**src/rtl/ara_req_broadcast.sv**
```systemverilog
// Broadcasts one core accelerator request to every Ara cluster and joins the per-cluster
// responses into a single upstream response, bounding in-flight requests and flagging divergence.
module ara_req_broadcast #(
   parameter int unsigned NrClusters     = 4,
   parameter int unsigned MaxOutstanding = 4,
   parameter type         req_t          = logic,
   parameter type         resp_t         = logic,
   localparam int unsigned ReqW          = $bits(req_t),
   localparam int unsigned RespW         = $bits(resp_t),
   localparam int unsigned CntW          = $clog2(MaxOutstanding + 1)
) (
   input  logic                                clk_i,
   input  logic                                rst_ni,
   input  logic                                slv_req_valid_i,
   output logic                                slv_req_ready_o,
   input  logic [ReqW-1:0]                     slv_req_i,
   output logic [NrClusters-1:0]               mst_req_valid_o,
   input  logic [NrClusters-1:0]               mst_req_ready_i,
   output logic [ReqW-1:0]                     mst_req_o,
   input  logic [NrClusters-1:0]               mst_resp_valid_i,
   output logic [NrClusters-1:0]               mst_resp_ready_o,
   input  logic [NrClusters-1:0][RespW-1:0]    mst_resp_i,
   output logic                                slv_resp_valid_o,
   input  logic                                slv_resp_ready_i,
   output logic [RespW-1:0]                    slv_resp_o,
   output logic                                resp_mismatch_o,
   output logic [CntW-1:0]                     outstanding_o
);

   localparam logic [CntW-1:0] MaxCnt = CntW'(MaxOutstanding);

   logic [ReqW-1:0]       req_q, req_d;
   logic [NrClusters-1:0] pend_q, pend_d;
   logic [CntW-1:0]       cnt_q, cnt_d;
   logic                  mismatch_q, mismatch_d;

   logic                  drain, req_hs, resp_hs;
   logic [NrClusters-1:0] held_vec;
   logic [NrClusters-1:0] diff_vec;
   logic [RespW-1:0]      rsp_vec [NrClusters];

   // The request register empties this cycle if every still-pending cluster is ready now.
   assign drain           = ((pend_q & ~mst_req_ready_i) == '0);
   assign slv_req_ready_o = drain && (cnt_q < MaxCnt);
   assign req_hs          = slv_req_valid_i && slv_req_ready_o;
   assign resp_hs         = slv_resp_valid_o && slv_resp_ready_i;

   assign mst_req_valid_o  = pend_q;
   assign mst_req_o        = req_q;
   assign mst_resp_ready_o = ~held_vec;
   assign slv_resp_valid_o = &held_vec;
   assign slv_resp_o       = rsp_vec[0];
   assign resp_mismatch_o  = mismatch_q;
   assign outstanding_o    = cnt_q;

   always_comb begin
      req_d  = req_q;
      pend_d = pend_q & ~mst_req_ready_i;
      if (req_hs) begin
         req_d  = slv_req_i;
         pend_d = '1;
      end
   end

   always_comb begin
      cnt_d = cnt_q;
      if (req_hs && !resp_hs) begin
         cnt_d = cnt_q + 1'b1;
      end else if (!req_hs && resp_hs && (cnt_q != '0)) begin
         cnt_d = cnt_q - 1'b1;
      end
   end

   assign mismatch_d = mismatch_q | ((&held_vec) & (|diff_vec));

   for (genvar gi = 0; gi < NrClusters; gi++) begin : g_cluster
      logic             held_q, held_d;
      logic [RespW-1:0] rsp_q, rsp_d;

      // Upstream release clears the slot; ready stays low that cycle, so no capture can collide.
      always_comb begin
         held_d = held_q;
         rsp_d  = rsp_q;
         if (resp_hs) begin
            held_d = 1'b0;
         end else if (mst_resp_valid_i[gi] && !held_q) begin
            held_d = 1'b1;
            rsp_d  = mst_resp_i[gi];
         end
      end

      always_ff @(posedge clk_i or negedge rst_ni) begin
         if (!rst_ni) begin
            held_q <= 1'b0;
            rsp_q  <= '0;
         end else begin
            held_q <= held_d;
            rsp_q  <= rsp_d;
         end
      end

      assign held_vec[gi] = held_q;
      assign rsp_vec[gi]  = rsp_q;

      if (gi == 0) begin : g_ref
         assign diff_vec[gi] = 1'b0;
      end else begin : g_cmp
         assign diff_vec[gi] = (rsp_q != rsp_vec[0]);
      end
   end

   always_ff @(posedge clk_i or negedge rst_ni) begin
      if (!rst_ni) begin
         req_q      <= '0;
         pend_q     <= '0;
         cnt_q      <= '0;
         mismatch_q <= 1'b0;
      end else begin
         req_q      <= req_d;
         pend_q     <= pend_d;
         cnt_q      <= cnt_d;
         mismatch_q <= mismatch_d;
      end
   end

endmodule

```
**config.mk**
```make
export PLATFORM = asap7
export DESIGN_NAME = ara_req_broadcast
export DESIGN_NICKNAME = d
export VERILOG_FILES = /design/src/rtl/ara_req_broadcast.sv
export SDC_FILE = /design/constraint.sdc
export NUM_CORES = 1
export LEC_CHECK = 0
export ABC_AREA = 1
export BUFFER_PORTS_ARGS = -buffer_cell BUFx2_ASAP7_75t_R
export CAP_MARGIN = 20
export CORE_UTILIZATION = 55
export CORNER = BC
export CTS_BUF_LIST = BUFx8_ASAP7_75t_R
export CTS_CLUSTER_SIZE = 14
export DETAILED_ROUTE_END_ITERATION = 6
export GPL_ROUTABILITY_DRIVEN = 0
export PLACE_DENSITY = 0.95
export SYNTH_ARGS = -nofsm -noshare
export SYNTH_HDL_FRONTEND = slang
export SYNTH_SLANG_ARGS = --single-unit
```
**constraint.sdc**
```tcl
# times in ps, capacitances in fF
create_clock -name clk_i -period 540 [get_ports clk_i]
set_input_delay 162 -clock clk_i [delete_from_list [all_inputs] [get_ports clk_i]]
set_output_delay 162 -clock clk_i [all_outputs]
set_load 10 [all_outputs]
```
# Word level (Yosys, flattened, before mapping)
# Index checks and enable logic that the tools add are counted.
# W data, S select, Z words.
word_totals:
  ff_bits: 17
  input_bits: 17
  wordCells: 64
op_classes:
  n_bitwise: 6
  add_sub_neg: 2
  reduce_logical: 29
  n_eq_ne: 3
  mux: 11
  n_lt_le_gt_ge: 1
ops:
  columns: ["op", "n"]
  rows:
  - ["$logic_and A1 B1 Y1", 10]
  - ["$reduce_bool A2 Y1", 5]
  - ["$mux W1", 8]
  - ["$not A4 Y4", 2]
  - ["$reduce_and A2 Y1", 4]
  - ["$logic_not A1 Y1", 6]
  - ["$mux W3", 2]
  - ["$and A4 B4 Y4", 1]
  - ["$logic_not A4 Y1", 1]
  - ["$mux W4", 1]
  - ["$reduce_and A4 Y1", 1]
  - ["$add A3 B1 Y3 const B", 1]
  - ["$lt A3 B3 Y1 const B", 1]
  - ["$ne A1 B1 Y1", 3]
  - ["$reduce_bool A3 Y1", 1]
  - ["$reduce_or A3 Y1", 1]
  - ["$sub A3 B1 Y3 const B", 1]
  - ["$and A1 B1 Y1", 1]
  - ["$not A1 Y1", 1]
  - ["$or A1 B1 Y1", 1]

# Logic depth before layout (Yosys ltp)
# Gate-level depths: netlist of the first run.
depth:
  word_depth: 10
  ltp_mapped: 9

# Worst setup path before layout of the first run
# Ideal clock, no wire load.
synth_timing:
  path_type: "input to output"
  start: "input port mst_req_ready_i[2]"
  end: "output port slv_req_ready_o"
  setup_slack_ps: 145.3
  cell_stages: 4
  n_path_buf: 0
  arrival_time_ps: 232.7
  path_cell_list: "NOR2x1 -> NOR2x2 -> NAND2x2 -> INVx1"
synth_between:
  elab_chain_len: 4
synth_rtl:
  columns: ["element", "line_no", "rtl"]
  rows:
  - ["from (decl)", "18", "input logic [NrClusters-1:0] mst_req_ready_i,"]
  - ["$not A4 Y4", "43", "assign drain = ((pend_q & ~mst_req_ready_i) == '0);"]
  - ["$and A4 B4 Y4", "43", null]
  - ["$logic_not A4 Y1", "43", null]
  - ["$logic_and A1 B1 Y1", "44", "assign slv_req_ready_o = drain && (cnt_q < MaxCnt);"]
  - ["to (decl)", "15", "output logic slv_req_ready_o,"]
# No other way between the ends.

# Worst setup path in the final report of the first run
# Same ends and word-level chain as after synthesis.

==> flow_summary.yaml, run 1 <==
outcome:
  status: "finished clean"
floorplan:
  rows: 17
  die_area_um2: 46.38
  core_area_um2: 21.81
  die_height_um: 6.810
  num_io_pins: 33
  initial_core_util_pct: 58.35
  die_width_um: 6.810
timing:
  rsz0062_at_grt: "false"
  finalClockSkew_ps: 0.9151
  final-max-slew-violation-count: 0
  fin_crit_ps: 419.4
  fmax_ghz: 2.384
  worstMarginPinSlew_ps: 53.88
  tns_ps: 0
  fin_ws_ps: 120.6
  setup_violations: 0
  post-route-period-util_pct: 77.67
  relSlewSlack_pct: 83.16
  hold_viol_final: 0
power_and_ir_drop:
  ir_drop_uv: 5932
  switching_share_pct: 50.40
  pwr-share-seq_pct: 29.7
  leakage_uw: 0.008359
  p_int_uw: 171.7
  p_per_area_nw_per_um2: 19990
  combPwrFrac_pct: 58.5
  clkPwrFrac_pct: 11.9
  power.switching_uw: 174.5
layout:
  fin_nets: 158
  drive_gt1_share_pct: 35.97
  n_antenna_cell: 0
  area_growth_pct: 36.09
detailed_routing:
  drc: 0
  vias: 904
  m3_length_um: 130
  ant_nets: 0
  maxUsedRoutingLayer: "M5"
  drt-m2-wl_um: 64
  drt-initial-drc-count: 6
  vias_per_cell: 5.225
  m4_length_um: 24
  routed_wl_um: 241
  drt-wirelength-per-cell_um: 1.393
  first_pass_iters: 2
clock_tree:
  clk_latency_ps: 33
  cts.sinks: 17
  clock_path_buffers: 2
  htree_levels: 1
  cts_resized: 0
  cts_tree: "done"
  cts-root-buf: "BUFx8"
  ctsHoldBuffers: 0
  clk_pin_slew_ps: 10
  tritoncts.num_buffers: 3
  cts_setup_buffers: 0
critical_path:
  crit_start: "mst_req_ready_i[2]"
  critPathMaxStageDelay_ps: 28
  crit_type: "input port to output port"
  cp_max_fo: 4
  worstRegToRegCells: 9
  worstSetupEndpoint: "slv_req_ready_o"
  r2r_end: "outstanding_o[1]"
  cp-end-kind: "output port"
  crit_arrival_ps: 257
  crit_slowest_cell: "BUFx2"
  r2r_slack_ps: 338
  crit_required_ps: 378
  crit_top_cell: "BUFx2"
  worstSetupStartpointType: "input port"
  path_cells: "BUFx2 > NOR2x1 > NOR2x2 > NAND2x2 > INVx1 > BUFx2"
  timing.rr.start: "mst_req_valid_o[1]"
logic_synthesis:
  synth_top_area_share_pct: 50.63
  yosysSeqAreaShare_pct: 50.63
  avgSynthCellArea_um2: 0.1463
  synth_comb_area_leader: "simple AND/OR/NAND/NOR gates"
  ys_warn_count: 1
  yosys.area_share.simple_pct: 25.43
  synthTopCellsByArea: "DFFASRHQNx1 (51%), INVx1 (6.2%), NOR2x1 (6.2%), AO21x1 (5.5%), NAND2x1 (5.5%)"
  synthAdderAreaFrac_pct: 1.604
  synth_area_um2: 12.73
  synth_xor_area_share_pct: 2.520
  synth_compound_area_share_pct: 13.29
  ys_seq_elements: 17
  yosysTopAreaCell: "DFFASRHQNx1"
  synth_cell_type_count: 18
  synthCells: 87
placed_design:
  io_buffers: 32
  dp_hpwl_um: 201.6
  place_ws_ps: 120.3
global_routing:
  grt_pass1_wl_um: 391
  grt_max_degree: 18
  grt_remaining_overflow: 0
  grt_use_total_pct: 7.148
  grt_pass1_vias: 957
job:
  drv_cap: 0
worst_hold_path:
  holdCritPathClass: "register to register"
==> synthesized netlist by cell type, drive strengths merged <==
cell / count
OAI21: 4
AND4: 1
AO21: 8
AND3: 1
NOR2: 12
XOR2: 2
OR4: 1
DFFASRHQN: 17
NAND3: 2
FA: 1
OA21: 4
AND2: 3
TIEHI: 1
NAND2: 11
AOI21: 1
INV: 18
==> per-layer routing <==
metal,track usage [%],vias up
M1,-,350
M2,12.00,462
M3,15.56,61
M4,3.051,31
M5,4.390,0
M6,0,0
M7,0,-
==> flip-flops by register name, summed over array words and instances, names as in the netlist <==
name,flops
g_cluster.held_q,4
g_cluster.rsp_q,3
mst_req_o,1
mst_req_valid_o,4
outstanding_o,3
resp_mismatch_o,1
slv_resp_o,1
==> power by group through the flow <==
stage	Sequential, uW	Combinational (uW)	Clock [uW]
final	103	202	41.0
after floorplan	120	149	0
after global routing	104	208	43.0
after CTS	103	204	41.2
after detailed placement	103	203	0
after global placement	103	199	0
==> worst max-delay path, delay by kind of cell <==
kind          cells  cell delay, ps
buf+inv           3              52
simple gates      3              41
==> logic make-up (layout without fill, tap and decap cells) <==
family / count (synthesis) / after routing
AO/OA/AOI/OAI: 17 / 17
XOR/XNOR: 2 / 2
adder cells (fa/ha/maj): 1 / 1
buffers and inverters: 18 / 54
flip-flops: 17 / 17
other: 1 / 17
AND/OR/NAND/NOR: 31 / 31
==> area by class of cell <==
cell class / instances / area [um^2]
tie: 17 / 0.7436
clock inverter: 1 / 0.04374
timing repair buffer: 32 / 2.333
inverter: 18 / 0.7873
fill: 113 / 4.491
multi-input combinational: 51 / 5.453
clock buffer: 3 / 0.5249
sequential: 17 / 6.444
tap: 34 / 0.9914
==> placed cells by master (no fill, tap or decap) <==
cell type	n
BUFx8	3
XOR2x2	2
OA21x2	4
DFFASRHQNx1	17
AO21x1	8
FAx1	1
NOR2x1	9
OR4x1	1
TIEHIx1	17
OAI21x1	4
NOR2x2	3
AOI21x1	1
INVx1	19
AND3x1	1
NAND3x1	2
BUFx2	32
AND4x1	1
NAND2x1	8
NAND2x2	3
AND2x2	3
==> worst min path at each step <==
stage,startpoint,endpoint,slack [ps],cells past startpoint
finish,resp_mismatch_o,resp_mismatch_o,39,1
detailed placement,resp_mismatch_o,resp_mismatch_o,40,1
floorplan,resp_mismatch_o,resp_mismatch_o,36,1
CTS,resp_mismatch_o,resp_mismatch_o,40,1
global route,resp_mismatch_o,resp_mismatch_o,40,1
global placement,resp_mismatch_o,resp_mismatch_o,37,1
==> per-stage QoR <==
stage / std cells / utilization, % / hold WS, ps / cell area [um^2] / total power (uW)
after global routing: 173 / 79.41 / 40.45 / 17.32 / 355.5
after floorplan: 103 / - / 35.87 / 13.43 / 269.2
final: 173 / 79.41 / 39.44 / 17.32 / 346.2
after global placement: 169 / 76.80 / 36.93 / 16.75 / 301.8
after CTS: 173 / 79.41 / 39.79 / 17.32 / 347.4
after detailed placement: 169 / 76.80 / 39.52 / 16.75 / 306.0
(Power assumes the default switching activity.)
==> run 2, diff against run 1 <==
--- a/config.mk
+++ b/config.mk
@@ -8,13 +8,13 @@
 export ABC_AREA = 1
 export BUFFER_PORTS_ARGS = -buffer_cell BUFx2_ASAP7_75t_R
 export CAP_MARGIN = 20
-export CORE_UTILIZATION = 55
+export CORE_UTILIZATION = 52
 export CORNER = BC
 export CTS_BUF_LIST = BUFx8_ASAP7_75t_R
 export CTS_CLUSTER_SIZE = 14
 export DETAILED_ROUTE_END_ITERATION = 6
 export GPL_ROUTABILITY_DRIVEN = 0
-export PLACE_DENSITY = 0.95
+export PLACE_DENSITY = 0.91
 export SYNTH_ARGS = -nofsm -noshare
 export SYNTH_HDL_FRONTEND = slang
 export SYNTH_SLANG_ARGS = --single-unit
==> constraint.sdc (replaced) <==
# times in ps, capacitances in fF
create_clock -name clk_i -period 420 [get_ports clk_i]
set_input_delay 126 -clock clk_i [delete_from_list [all_inputs] [get_ports clk_i]]
set_output_delay 126 -clock clk_i [all_outputs]
set_load 10 [all_outputs]
==> run 2 against run 1 <==
Clock power grew 32%. Count of clock-buffer cells in the layout is the same. First-iteration DRC count rose by 120%. Highest routed layer unchanged.
==> flow_summary.yaml, run 2 (synthesized netlist as in run 1, its figures left out) <==
outcome:
  status: "finished clean"
detailed_routing:
  vias_per_cell: 5.023
  drc: 0
  first_pass_iters: 2
  ant_nets: 0
  drt-wirelength-per-cell_um: 1.274
  vias: 879
  drt-initial-drc-count: 13
  routed_wl_um: 223
layout:
  layout_commonest_cell: "BUFx2"
  most-common-layout-cells: "BUFx2 (32), INVx1 (18), DFFASRHQNx1 (17), TIEHIx1 (17), NOR2x1 (9)"
  fin_nets: 158
  ff_latch_area_um2: 6.444
  drive_gt1_share_pct: 36.69
  fin_area_um2: 17.39
  layout.cells.non_filler: 175
  area_growth_pct: 36.66
  n_antenna_cell: 0
  num-fill-cells: 127
  multi_input_area_um2: 5.453
timing:
  post-route-period-util_pct: 82.55
  hold_viol_final: 0
  fmax_ghz: 2.884
  setup_violations: 0
  tns_ps: 0
  worstMarginPinSlew_ps: 52.73
  fin_crit_ps: 346.7
  final-max-slew-violation-count: 0
  relSlewSlack_pct: 83.52
  finalClockSkew_ps: 0.8572
  rsz0062_at_grt: "false"
  fin_ws_ps: 73.28
clock_tree:
  cts-root-buf: "BUFx8"
  ctsHoldBuffers: 0
  htree_levels: 1
  clock_path_buffers: 2
  cts_resized: 0
  cts_setup_buffers: 0
  clk_pin_slew_ps: 11
  cts.sinks: 17
  tritoncts.num_buffers: 3
  clk_latency_ps: 33
  cts_tree: "done"
critical_path:
  crit_required_ps: 294
  cp_max_fo: 4
  worstRegToRegCells: 9
  crit_type: "input port to output port"
  worstSetupStartpointType: "input port"
  crit_arrival_ps: 221
  cp-end-kind: "output port"
floorplan:
  core_area_um2: 23.88
  initial_core_util_pct: 53.30
  die_width_um: 6.947
  die_height_um: 6.947
  rows: 18
  num_io_pins: 33
  die_area_um2: 48.26
global_routing:
  grt_max_degree: 18
  grt_use_total_pct: 6.151
  grt_remaining_overflow: 0
  grt_pass1_wl_um: 385
  grt_pass1_vias: 923
worst_hold_path:
  whs_path_depth: 1
  holdCritPathClass: "register to register"
power_and_ir_drop:
  ir_drop_uv: 8671
  p_per_area_nw_per_um2: 25510
  leakage_uw: 0.008375
placed_design:
  place_ws_ps: 73.44
  dpl.cell_count: 171
  dp_hpwl_um: 189.3
  io_buffers: 32
  dpl_cell_area_um2: 16.81
job:
  drv_cap: 0
run 2: stage by stage:
step                      util [%]  hold slack [ps]  power (uW)
after floorplan                  -            35.87       346.1
after global placement       70.39            36.97       388.0
after detailed placement     70.39            37.26       392.3
after CTS                    72.83            37.52       446.0
after global routing         72.83            38.51       457.6
final                        72.83            37.12       443.8
run 2: layer usage:
metal	GRT usage [%]	routed length (um)	up-vias
M7	0	0	-
M6	0	0	0
M5	4.435	24	0
M4	1.361	13	29
M3	12.87	115	47
M2	11.59	69	453
M1	-	-	350
run 2: layout make-up:
type	instances	area share (%)
sequential	17	37.05
clock buffer	3	3.018
tap	36	6.035
multi-input combinational	51	31.35
inverter	18	4.526
tie	17	4.275
timing repair buffer	32	13.41
clock inverter	1	0.3353
run 2: worst paths after layout:
path                               startpoint                 end  slack, ps
setup / recovery           mst_req_ready_i[3]     slv_req_ready_o         73
hold / removal                resp_mismatch_o     resp_mismatch_o         37
setup reg to reg           mst_req_valid_o[1]    outstanding_o[2]        220
hold reg to reg               resp_mismatch_o     resp_mismatch_o         37
max in group asynchronous              rst_ni  mst_req_valid_o[1]        311
min in group asynchronous              rst_ni  g_cluster[3].rsp_q         98
run 2: power breakdown:
part	switching [uW]	internal, uW	leakage [uW]
clock network	20.9	33.1	0.000489
logic	172	85.8	0.00588
registers	29.6	102	0.00201
total	223	221	0.00838
run 2: critical path, stage by stage:
cell,delay (ps)
BUFx2,11
NOR2x1,12
NOR2x2,14
NAND2x2,14
INVx1,13
BUFx2,28
